### src/rtl/mc_pkg.sv
// mc_pkg: definitions shared by the multi-cycle sequencer and the RV32I decoder.
//   - state_t   : sequencer state encoding (3 bits, also visible on state_dbg)
//   - OP_*      : opcode[6:2] major-opcode values of the supported subset
//   - BR_*      : decoder Branch codes (000 = not a branch)
//   - opcode_legal() : true when a 7-bit opcode belongs to the supported subset
package mc_pkg;

  typedef enum logic [2:0] {
    ST_IDLE   = 3'd0,
    ST_FETCH  = 3'd1,
    ST_DECODE = 3'd2,
    ST_EXEC   = 3'd3,
    ST_MEM    = 3'd4,
    ST_WB     = 3'd5,
    ST_HALT   = 3'd6
  } state_t;

  localparam logic [4:0] OP_LUI    = 5'b01101;
  localparam logic [4:0] OP_AUIPC  = 5'b00101;
  localparam logic [4:0] OP_RTYPE  = 5'b01100;
  localparam logic [4:0] OP_ITYPE  = 5'b00100;
  localparam logic [4:0] OP_LOAD   = 5'b00000;
  localparam logic [4:0] OP_STORE  = 5'b01000;
  localparam logic [4:0] OP_BRANCH = 5'b11000;
  localparam logic [4:0] OP_JAL    = 5'b11011;
  localparam logic [4:0] OP_JALR   = 5'b11001;

  localparam logic [2:0] BR_NONE = 3'b000;
  localparam logic [2:0] BR_BEQ  = 3'b001;
  localparam logic [2:0] BR_BLT  = 3'b010;
  localparam logic [2:0] BR_BLTU = 3'b011;
  localparam logic [2:0] BR_JAL  = 3'b100;
  localparam logic [2:0] BR_JALR = 3'b101;

  // Legal = 32-bit encoding (low bits 11) and a major opcode we implement.
  function automatic logic opcode_legal(input logic [6:0] op);
    logic v_legal;
    v_legal = 1'b0;
    if (op[1:0] == 2'b11) begin
      case (op[6:2])
        OP_LUI, OP_AUIPC, OP_RTYPE, OP_ITYPE, OP_LOAD,
        OP_STORE, OP_BRANCH, OP_JAL, OP_JALR: v_legal = 1'b1;
        default:                              v_legal = 1'b0;
      endcase
    end else begin
      v_legal = 1'b0;
    end
    return v_legal;
  endfunction

endpackage

### src/rtl/mc_perf_counters.sv
// mc_perf_counters: cycle and retired-instruction counters for mc_sequencer.
// Only instantiated when PERF_COUNTERS_EN is defined.
// Ports:
//   clk, rstn      clock, async active-low reset
//   busy           sequencer is executing (counts cycles)
//   pc_we          one pulse per retired instruction
//   cycle_cnt      busy cycles, wraps modulo 2^32
//   instret_cnt    retired instructions, wraps modulo 2^32
module mc_perf_counters (
  input  logic        clk,
  input  logic        rstn,
  input  logic        busy,
  input  logic        pc_we,
  output logic [31:0] cycle_cnt,
  output logic [31:0] instret_cnt
);

  logic [31:0] r_cycle_cnt;
  logic [31:0] r_instret_cnt;

  // Busy-cycle counter.
  always_ff @(posedge clk or negedge rstn) begin
    if (!rstn) begin
      r_cycle_cnt <= 32'd0;
    end else if (busy) begin
      r_cycle_cnt <= r_cycle_cnt + 32'd1;
    end
  end

  // Retired-instruction counter: every instruction ends with exactly one pc_we.
  always_ff @(posedge clk or negedge rstn) begin
    if (!rstn) begin
      r_instret_cnt <= 32'd0;
    end else if (pc_we) begin
      r_instret_cnt <= r_instret_cnt + 32'd1;
    end
  end

  assign cycle_cnt   = r_cycle_cnt;
  assign instret_cnt = r_instret_cnt;

endmodule

### src/rtl/mc_sequencer.sv
// mc_sequencer: multi-cycle control FSM for the RV32I-subset datapath.
// Steps each instruction through FETCH, DECODE, EXEC, MEM and WB, pulsing the
// datapath register enables and running req/ack handshakes to imem/dmem.
// Illegal opcodes trap into a sticky HALT state (left only by reset).
//
// Optional feature macro: PERF_COUNTERS_EN adds cycle_cnt/instret_cnt outputs.
//
// Ports:
//   clk, rstn          clock, async active-low reset
//   run                1 = execute, 0 = stop at next instruction boundary
//   opcode             IR[6:0]
//   mem_read/mem_write/reg_write/branch   decoder outputs
//   imem_ack, dmem_ack memory handshake acknowledges
//   imem_req, dmem_req, dmem_we           memory requests (Moore)
//   ir_we, opnd_we, aluout_we, mdr_we, rf_we, pc_we   single-cycle strobes
//   busy, halted, state_dbg               status
//   cycle_cnt, instret_cnt                (PERF_COUNTERS_EN only)
module mc_sequencer
  import mc_pkg::*;
(
  input  logic        clk,
  input  logic        rstn,
  input  logic        run,
  input  logic [6:0]  opcode,
  input  logic        mem_read,
  input  logic        mem_write,
  input  logic        reg_write,
  input  logic [2:0]  branch,
  input  logic        imem_ack,
  input  logic        dmem_ack,
  output logic        imem_req,
  output logic        dmem_req,
  output logic        dmem_we,
  output logic        ir_we,
  output logic        opnd_we,
  output logic        aluout_we,
  output logic        mdr_we,
  output logic        rf_we,
  output logic        pc_we,
  output logic        busy,
  output logic        halted,
`ifdef PERF_COUNTERS_EN
  output logic [2:0]  state_dbg,
  output logic [31:0] cycle_cnt,
  output logic [31:0] instret_cnt
`else
  output logic [2:0]  state_dbg
`endif
);

  state_t r_state;
  state_t w_next_state;
  state_t w_boundary_state;

  // Branch direction is resolved in the datapath (it selects PC+4 or target);
  // the sequencer only needs to know the instruction neither accesses memory
  // nor writes rd, so the code itself is not decoded here.
  logic w_unused_branch;
  assign w_unused_branch = |branch;

  // run is only looked at when an instruction retires.
  assign w_boundary_state = run ? ST_FETCH : ST_IDLE;

  // State register; async reset drops any pending request immediately.
  always_ff @(posedge clk or negedge rstn) begin
    if (!rstn) begin
      r_state <= ST_IDLE;
    end else begin
      r_state <= w_next_state;
    end
  end

  // Next-state and strobe/request decode.
  always_comb begin
    w_next_state = r_state;
    imem_req     = 1'b0;
    dmem_req     = 1'b0;
    dmem_we      = 1'b0;
    ir_we        = 1'b0;
    opnd_we      = 1'b0;
    aluout_we    = 1'b0;
    mdr_we       = 1'b0;
    rf_we        = 1'b0;
    pc_we        = 1'b0;
    case (r_state)
      ST_IDLE: begin
        if (run) begin
          w_next_state = ST_FETCH;
        end else begin
          w_next_state = ST_IDLE;
        end
      end
      ST_FETCH: begin
        imem_req = 1'b1;
        if (imem_ack) begin
          ir_we        = 1'b1;
          w_next_state = ST_DECODE;
        end else begin
          w_next_state = ST_FETCH;
        end
      end
      ST_DECODE: begin
        if (opcode_legal(opcode)) begin
          opnd_we      = 1'b1;
          w_next_state = ST_EXEC;
        end else begin
          w_next_state = ST_HALT;
        end
      end
      ST_EXEC: begin
        aluout_we = 1'b1;
        if (mem_read || mem_write) begin
          w_next_state = ST_MEM;
        end else if (reg_write) begin
          w_next_state = ST_WB;
        end else begin
          // Conditional branch retires here.
          pc_we        = 1'b1;
          w_next_state = w_boundary_state;
        end
      end
      ST_MEM: begin
        dmem_req = 1'b1;
        dmem_we  = mem_write;
        if (dmem_ack) begin
          if (mem_read) begin
            mdr_we       = 1'b1;
            w_next_state = ST_WB;
          end else begin
            // Store retires on its ack.
            pc_we        = 1'b1;
            w_next_state = w_boundary_state;
          end
        end else begin
          w_next_state = ST_MEM;
        end
      end
      ST_WB: begin
        rf_we        = 1'b1;
        pc_we        = 1'b1;
        w_next_state = w_boundary_state;
      end
      ST_HALT: begin
        w_next_state = ST_HALT;
      end
      default: begin
        // Unreachable encoding: park safely in IDLE with everything off.
        w_next_state = ST_IDLE;
      end
    endcase
  end

  assign busy      = (r_state != ST_IDLE) && (r_state != ST_HALT);
  assign halted    = (r_state == ST_HALT);
  assign state_dbg = r_state;

`ifdef PERF_COUNTERS_EN
  mc_perf_counters u_perf_counters (
    .clk         (clk),
    .rstn        (rstn),
    .busy        (busy),
    .pc_we       (pc_we),
    .cycle_cnt   (cycle_cnt),
    .instret_cnt (instret_cnt)
  );
`endif

endmodule

### config.mk
export PLATFORM = ihp-sg13g2
export DESIGN_NAME = mc_sequencer
export DESIGN_NICKNAME = d
export VERILOG_FILES = /design/src/rtl/mc_pkg.sv /design/src/rtl/mc_perf_counters.sv /design/src/rtl/mc_sequencer.sv
export SDC_FILE = /design/constraint.sdc
export NUM_CORES = 1
export LEC_CHECK = 0
export BUFFER_PORTS_ARGS = -buffer_cell sg13g2_buf_1
export CAP_MARGIN = 5
export CORE_AREA = 18 18 81 84
export DETAILED_ROUTE_END_ITERATION = 10
export DIE_AREA = 0 0 99 102
export SKIP_CTS_REPAIR_TIMING = 1
export SLEW_MARGIN = 20
export SYNTH_ARGS = -nofsm -noshare
export SYNTH_HDL_FRONTEND = slang
export SYNTH_SLANG_ARGS = --single-unit
### constraint.sdc
create_clock -name clk -period 2.05 [get_ports clk]
set_clock_uncertainty 0.05 [all_clocks]
set_input_delay 0.5125 -clock clk [delete_from_list [all_inputs] [get_ports clk]]
set_output_delay 0.5125 -clock clk [all_outputs]
set_load 0.05 [all_outputs]
==> results of run 1 <==
==> per-layer routing <==
layer	vias up	GRT usage	share of wire
Metal2	185	0.0851	0.59
Metal3	8	0.0364	0.39
Metal4	0	0	0.022
Metal5	-	0	0
Metal1	233	-	-
==> path summary, 6_finish.rpt <==
| check | start | end | slack [ns] | cells after the start |
|---|---|---|---|---|
| min | state_dbg[1] | state_dbg[0] | 0.35 | 1 |
| max in group asynchronous | rstn | state_dbg[0] | 1.40 | 1 |
| min in group asynchronous | rstn | state_dbg[2] | 0.53 | 1 |
| min reg2reg | state_dbg[1] | state_dbg[0] | 0.35 | 1 |
| max | mem_read | pc_we | 0.22 | 6 |
| max reg2reg | state_dbg[2] | state_dbg[0] | 1.00 | 5 |
==> cells by family after synthesis <==
kind of cell / after synthesis
flip-flops: 3
buffers and inverters: 4
AO/OA/AOI/OAI: 9
multiplexers: 1
AND/OR/NAND/NOR: 30
==> layout make-up <==
cell class | count | area [um^2]
Sequential cell | 3 | 147
Fill cell | 307 | 3180
Multi-Input combinational cell | 40 | 412
Clock inverter | 1 | 5.44
Inverter | 4 | 23.6
Clock buffer | 3 | 27.2
Timing Repair Buffer | 29 | 210
==> stage by stage <==
step	cell area [um^2]	std cells
detailed placement	793	76
finish	826	80
floorplan	582	47
global route	826	80
CTS	826	80
global placement	793	76
==> synthesized netlist by cell type (all sizes together) <==
library cell,number
a21o,1
a21oi,1
a221oi,1
a22oi,1
and2,3
and3,1
dfrbpq,3
inv,4
mux2,1
nand2,1
nand2b,5
nand3,2
nand3b,3
nor2,6
nor2b,3
nor3,3
nor4,1
o21ai,5
or2,2
==> power groups by stage <==
stage / Combinational, mW / Clock [mW] / Sequential [mW]
after floorplan: 0.204 / 0 / 0.180
after global placement: 0.324 / 0 / 0.138
after detailed placement: 0.329 / 0 / 0.139
after CTS: 0.329 / 0.0510 / 0.139
after global routing: 0.354 / 0.0563 / 0.143
final: 0.324 / 0.0492 / 0.138
==> impl_metrics.csv, run 1 <==
group,metric,value,unit
run_status,status,"completed",
sta,slew_headroom,0.911,
synth,syn_area_per_cell,12.4,um^2
clock_tree,cts_root_buf,"buf_2",
global_route,grt_max_degree,9,
clock_tree,cts_buffer_depth,2,
floorplan,die_x,99,um
floorplan,std_cell_rows,17,
drt,ant_nets,0,
drt,dr.pass1.iters,4,
pwr,p_total,511,uW
drt,wl_metal3,740,um
global_route,overflow,0,
synth,yosys.area.top_type_share,0.252,
worst_setup_path,cpLargestDelayFamily,"simple AND/OR/NAND/NOR gates",
sta,maxSlewViolCount,0,
sta,fin_ws,0.223,ns
pwr,p_int,235,uW
sta,drv_fanout,0,
synth,muxShareOfSynthArea,0.0312,
synth,synth_comb_area_leader,"simple AND/OR/NAND/NOR gates",
sta,min_period,1.83,ns
sta,period_share,0.891,
pwr,switching_share,0.539,
sta,rsz0062_at_grt,"no",
worst_setup_path,critical_path_arrival,1.26,ns
floorplan,die_h,102,um
synth,syn_area,582,um^2
worst_setup_path,critPathBufInv,2,
pwr,cellLeakagePower,198,nW
synth,syn-instance-count,47,
floorplan,coreArea,4010,um^2
synth,ys_types,21,
floorplan,ioPinCount,32,
clock_tree,numClockSinks,3,
floorplan,taps,0,
clock_tree,path_clk_slew,0.03,ns
cells_and_area,nets,99,
worst_setup_path,critPathCaptureType,"output pin",
drt,viasPerCell,5.33,
placement,place.gp.congestion,0.548,
floorplan,start_util,0.145,
worst_setup_path,worstSetupStartpointType,"primary input",
drt,drc_errors,0,
sta,finalHoldViolCount,0,
placement,port_buffers,28,
global_route,grt_antenna_before_repair,0,
sta,finalSetupViolations,0,
synth,syn_nets,65,
worst_setup_path,worstSetupPathType,"in -> out",
sta,hold_ws,0.348,ns
synth,synthXorXnorAreaFrac,0,
flow_run,cap_violations,0,
hold_path,worstHoldPathType,"reg -> reg",
cells_and_area,post-route-util,0.206,
placement,hpwl,1720,um
cells_and_area,layout-drive-gt1-share,0.0875,
drt,metal2Wirelength,1130,um
floorplan,dieArea,10100,um^2
worst_setup_path,cp_data_required_time,1.49,ns
drt,drt_iter0_markers,24,
synth,yosys_register_bits,3,
sta,max_freq,547,MHz
pwr,p_switching,276,uW
cells_and_area,largest_register_ffs,3,
synth,synth_compound_area_frac,0.159,
pwr,pwr-share-clk,0.096,
synth,synth.area.top_cells,"dfrbpq_1, nand2b_1, o21ai_1, nor2_1, nand3b_1",
synth,synth_area_leader_cell,"dfrbpq_1",
synth,ys_warn_count,1,
worst_setup_path,cp_slowest_cell,"buf_1",
synth,synth-simple-area-share,0.517,
pwr,power_density,620,nW/um^2
drt,vias,426,
cells_and_area,antenna-diode-count,0,
worst_setup_path,cpPeakStageDelay,0.22,ns
clock_tree,cts-htree-levels,1,
sta,setup_tns,0,ns
global_route,grt_pass1_vias,411,
sta,worst-slew-pin-transition,0.223,ns
pwr,pwr-share-seq,0.270,
global_route,gr-usage-all-layers,0.0291,
global_route,grt_pass1_wl,3000,um
pwr,power_frac_comb,0.633,
cells_and_area,layout_commonest_cell,"buf_1",
worst_setup_path,path_cells,"buf_1, nor3_1, nor2b_1, o21ai_1, o21ai_1, buf_1",
drt,route.metal4.wl,43,um
worst_setup_path,path_max_fanout,5,
placement,dp_worst_setup_slack,0.226,ns
pwr,ir_worst_vdd,0.00124,V
synth,ys_seq_area_frac,0.252,
cells_and_area,area_delta_synth_final,41.7,%
clock_tree,cts_tree,"built",
clock_tree,clock_latency,0.14,ns
cells_and_area,final_cell_mix,"buf_1, nor2_1, nand2b_1, o21ai_1, inv_1",
drt,wirelength,1920,um
clock_tree,numCtsBuffers,3,
drt,wl_per_cell,24.0,um
No activity file was read; power rests on OpenSTA's default activity.
==> run 2, diff against run 1 <==
CTS_BUF_LIST = sg13g2_buf_4 sg13g2_buf_8   (was unset)
==> impl_metrics.csv, run 2 (same netlist as run 1, synthesis figures left out) <==
group,metric,value,unit
worst_setup_path,cpLargestDelayFamily,"simple AND/OR/NAND/NOR gates",
pwr,power_frac_comb,0.603,
pwr,cellLeakagePower,197,nW
sta,maxSlewViolCount,0,
clock_tree,cts_root_buf,"buf_4",
pwr,switching_share,0.516,
sta,max_freq,547,MHz
worst_setup_path,path_cells,"buf_1, nor3_1, nor2b_1, o21ai_1, o21ai_1, buf_1",
cells_and_area,area_delta_synth_final,44.5,%
floorplan,taps,0,
sta,finalSetupViolations,0,
floorplan,die_h,102,um
cells_and_area,antenna-diode-count,0,
clock_tree,cts_tree,"built",
drt,viasPerCell,5.33,
run_status,status,"completed",
sta,finalHoldViolCount,0,
clock_tree,numCtsBuffers,3,
drt,wirelength,1910,um
worst_setup_path,rrSetupSlack,1.00,ns
sta,setup_tns,0,ns
global_route,grt_antenna_before_repair,0,
drt,drc_errors,0,
floorplan,dieArea,10100,um^2
clock_tree,clock_latency,0.15,ns
pwr,p_int,260,uW
drt,dr.pass1.iters,4,
cells_and_area,nets,99,
sta,worst-slew-pin-transition,0.223,ns
cells_and_area,final_cell_mix,"buf_1, nor2_1, nand2b_1, o21ai_1, inv_1",
placement,hpwl,1720,um
hold_path,worstHoldPathType,"reg -> reg",
drt,vias,426,
floorplan,coreArea,4010,um^2
sta,drv_fanout,0,
worst_setup_path,cp_data_required_time,1.49,ns
global_route,grt_pass1_wl,3000,um
worst_setup_path,critical_path_arrival,1.26,ns
placement,place.gp.congestion,0.548,
pwr,power_density,638,nW/um^2
clock_tree,path_clk_slew,0.03,ns
drt,wl_per_cell,23.9,um
drt,drt_iter0_markers,24,
global_route,grt_max_degree,9,
floorplan,die_x,99,um
worst_setup_path,worstSetupStartpointType,"primary input",
pwr,pwr-share-seq,0.257,
worst_setup_path,path_max_fanout,5,
flow_run,cap_violations,0,
floorplan,ioPinCount,32,
sta,fin_ws,0.223,ns
sta,period_share,0.891,
floorplan,std_cell_rows,17,
global_route,grt_pass1_vias,411,
floorplan,start_util,0.145,
clock_tree,cts-htree-levels,1,
drt,wl_metal3,737,um
global_route,gr-usage-all-layers,0.0291,
worst_setup_path,worstSetupPathType,"in -> out",
cells_and_area,layout_commonest_cell,"buf_1",
worst_setup_path,cp_slowest_cell,"buf_1",
worst_setup_path,cpPeakStageDelay,0.22,ns
pwr,pwr-share-clk,0.140,
cells_and_area,fillers,307,
placement,dp_worst_setup_slack,0.226,ns
sta,hold_ws,0.348,ns
cells_and_area,fin_cells,80,
placement,port_buffers,28,
sta,rsz0062_at_grt,"no",
worst_setup_path,critPathCaptureType,"output pin",
sta,min_period,1.83,ns
drt,ant_nets,0,
cells_and_area,largest_register_ffs,3,
clock_tree,cts_buffer_depth,2,
clock_tree,numClockSinks,3,
drt,metal2Wirelength,1130,um
drt,route.metal4.wl,43,um
cells_and_area,layout-drive-gt1-share,0.0875,
placement,dp_cells,76,
worst_setup_path,critPathBufInv,2,
pwr,p_switching,277,uW
pwr,ir_worst_vdd,0.00124,V
global_route,overflow,0,
sta,slew_headroom,0.911,
## run 2: cell types whose count changed in the layout (fill, tap and decap cells not counted)
cell   before  now
buf_2       3    0
buf_4       0    3
## run 2: metrics by stage
step	power, mW	instance area [um^2]	utilization
after global routing	0.579	842	0.210
after detailed placement	0.468	793	0.198
after global placement	0.462	793	0.198
final	0.537	842	0.210
after floorplan	0.384	582	-
after CTS	0.545	842	0.210
## run 2: per-layer routing
layer   vias to the layer above  track usage  part of all wire
Metal4                        0            0             0.022
Metal1                      234            -                 -
Metal3                        8       0.0364              0.39
Metal5                        -            0                 0
Metal2                      184       0.0851              0.59
## run 2: worst paths after layout
kind                         startpoint           end  cells after the start
max                            mem_read         pc_we                      6
min                        state_dbg[1]  state_dbg[0]                      1
max reg2reg                state_dbg[2]  state_dbg[0]                      5
min reg2reg                state_dbg[1]  state_dbg[0]                      1
max in group asynchronous          rstn  state_dbg[0]                      1
min in group asynchronous          rstn  state_dbg[2]                      1
## run 2: power by group through the flow
| stage | logic [mW] | registers [mW] | clock network, mW |
|---|---|---|---|
| after floorplan | 0.204 | 0.180 | 0 |
| after global placement | 0.324 | 0.138 | 0 |
| after detailed placement | 0.329 | 0.139 | 0 |
| after CTS | 0.329 | 0.139 | 0.0773 |
| after global routing | 0.354 | 0.143 | 0.0825 |
| final | 0.324 | 0.138 | 0.0750 |
## run 2: layout make-up
type | count | area, um^2 | area share
sequential | 3 | 147 | 0.175
clock inverter | 1 | 5.44 | 0.00647
clock buffer | 3 | 43.5 | 0.0517
multi-input combinational | 40 | 412 | 0.489
timing repair buffer | 29 | 210 | 0.250
inverter | 4 | 23.6 | 0.0280
## run 2: worst reg2reg max path: cells and delay by family, from the launching register on
kind,cells,stage delay [ns]
compound gates,2,0.14
buf+inv,1,0.14
flops,1,0.19
simple gates,2,0.40
==> run 3, diff against run 2 <==
CELL_PAD_IN_SITES_DETAIL_PLACEMENT = 1   (was unset)
CELL_PAD_IN_SITES_GLOBAL_PLACEMENT = 1   (was unset)
PLACE_DENSITY_LB_ADDON = 0.1   (was unset)
==> impl_metrics.csv, run 3 (same netlist as run 1, synthesis figures left out) <==
group,metric,value,unit
worst_setup_path,worstSetupPathType,"in -> out",
clock_tree,numClockSinks,3,
drt,dr.pass1.iters,4,
flow_run,cap_violations,0,
cells_and_area,antenna-diode-count,0,
placement,place.gp.congestion,0.470,
cells_and_area,nets,99,
sta,min_period,1.80,ns
cells_and_area,area_delta_synth_final,44.5,%
hold_path,hold_start,"state_dbg[1]",
sta,setup_tns,0,ns
worst_setup_path,reg2reg_to,"state_dbg[0]",
clock_tree,cts_buffer_depth,2,
global_route,grt_antenna_before_repair,0,
sta,maxSlewViolCount,0,
sta,worst-slew-pin-transition,0.221,ns
clock_tree,numCtsBuffers,3,
pwr,ir_worst_vdd,0.000612,V
sta,slew_headroom,0.912,
sta,finalHoldViolCount,0,
placement,port_buffers,28,
clock_tree,cts_root_buf,"buf_4",
cells_and_area,final_cell_mix,"buf_1, nor2_1, nand2b_1, o21ai_1, inv_1",
cells_and_area,multi_input_area,412,um^2
sta,drv_fanout,0,
global_route,grt_pass1_vias,458,
sta,max_freq,557,MHz
drt,drc_errors,0,
drt,wirelength,1880,um
clock_tree,cts_tree,"built",
worst_setup_path,path_max_fanout,5,
worst_setup_path,critPathCaptureType,"output pin",
sta,period_share,0.876,
global_route,grt_pass1_wl,2970,um
floorplan,die_h,102,um
cells_and_area,largest_register_ffs,3,
floorplan,dieArea,10100,um^2
placement,hpwl,1680,um
pwr,p_total,535,uW
floorplan,start_util,0.145,
worst_setup_path,startpoint,"mem_read",
run_status,status,"completed",
global_route,overflow,0,
sta,finalSetupViolations,0,
drt,wl_per_cell,23.4,um
drt,ant_nets,0,
hold_path,worstHoldPathType,"reg -> reg",
worst_setup_path,crit_end,"pc_we",
worst_setup_path,rr_worst_depth,5,
worst_setup_path,critical_path_arrival,1.23,ns
cells_and_area,layout_commonest_cell,"buf_1",
clock_tree,path_clk_slew,0.03,ns
drt,viasPerCell,4.89,
floorplan,std_cell_rows,17,
worst_setup_path,cp_data_required_time,1.49,ns
drt,drt_iter0_markers,4,
clock_tree,clock_latency,0.15,ns
drt,vias,391,
cells_and_area,seq_area,147,um^2
floorplan,coreArea,4010,um^2
worst_setup_path,worstSetupStartpointType,"primary input",
worst_setup_path,rrSetupSlack,1.08,ns
worst_setup_path,reg2reg_from,"state_dbg[2]",
floorplan,ioPinCount,32,
floorplan,die_x,99,um
clock_tree,cts-htree-levels,1,
cells_and_area,fillers,332,
global_route,gr-usage-all-layers,0.0272,
cells_and_area,layout-drive-gt1-share,0.0875,
pwr,power_density,635,nW/um^2
global_route,grt_max_degree,9,
sta,rsz0062_at_grt,"no",
pwr,cellLeakagePower,192,nW
floorplan,taps,0,
## run 3: cell counts in the layout (fill, tap and decap cells not counted)
Identical to the previous run, type by type.
## run 3: cell type report
cell class                      count  share of cell area
Timing Repair Buffer               29               0.250
Sequential cell                     3               0.175
Clock buffer                        3              0.0517
Multi-Input combinational cell     40               0.489
Inverter                            4              0.0280
Clock inverter                      1             0.00647
## run 3: worst min path at each step
stage | to | slack (ns) | cells after the start
finish | state_dbg[0] | 0.35 | 1
global route | state_dbg[0] | 0.41 | 1
CTS | state_dbg[0] | 0.35 | 1
detailed placement | state_dbg[0] | 0.34 | 1
global placement | state_dbg[0] | 0.34 | 1
floorplan | state_dbg[0] | 0.45 | 1
## run 3: stage by stage
stage	setup slack [ns]	area, um^2	hold slack (ns)	instances	utilization
after global routing	0.181	842	0.409	80	0.210
after detailed placement	0.236	793	0.341	76	0.198
after floorplan	0.199	582	0.448	47	-
after CTS	0.237	842	0.351	80	0.210
final	0.254	842	0.345	80	0.210
after global placement	0.227	793	0.345	76	0.198
## run 3: routing by layer
| layer | GRT usage | wire [um] |
|---|---|---|
| Metal3 | 0.0398 | 760 |
| Metal2 | 0.0724 | 1100 |
| Metal4 | 0 | 14 |
| Metal5 | 0 | 0 |
## run 3: critical path, stage by stage
cell	delay (ns)
buf_1	0.09
nor3_1	0.15
nor2b_1	0.14
o21ai_1	0.07
o21ai_1	0.05
buf_1	0.22
## run 3: report_power, final
part           internal, mW  switching (mW)
registers             0.116          0.0251
logic                0.0897           0.228
clock network        0.0545          0.0214
total                 0.260           0.275
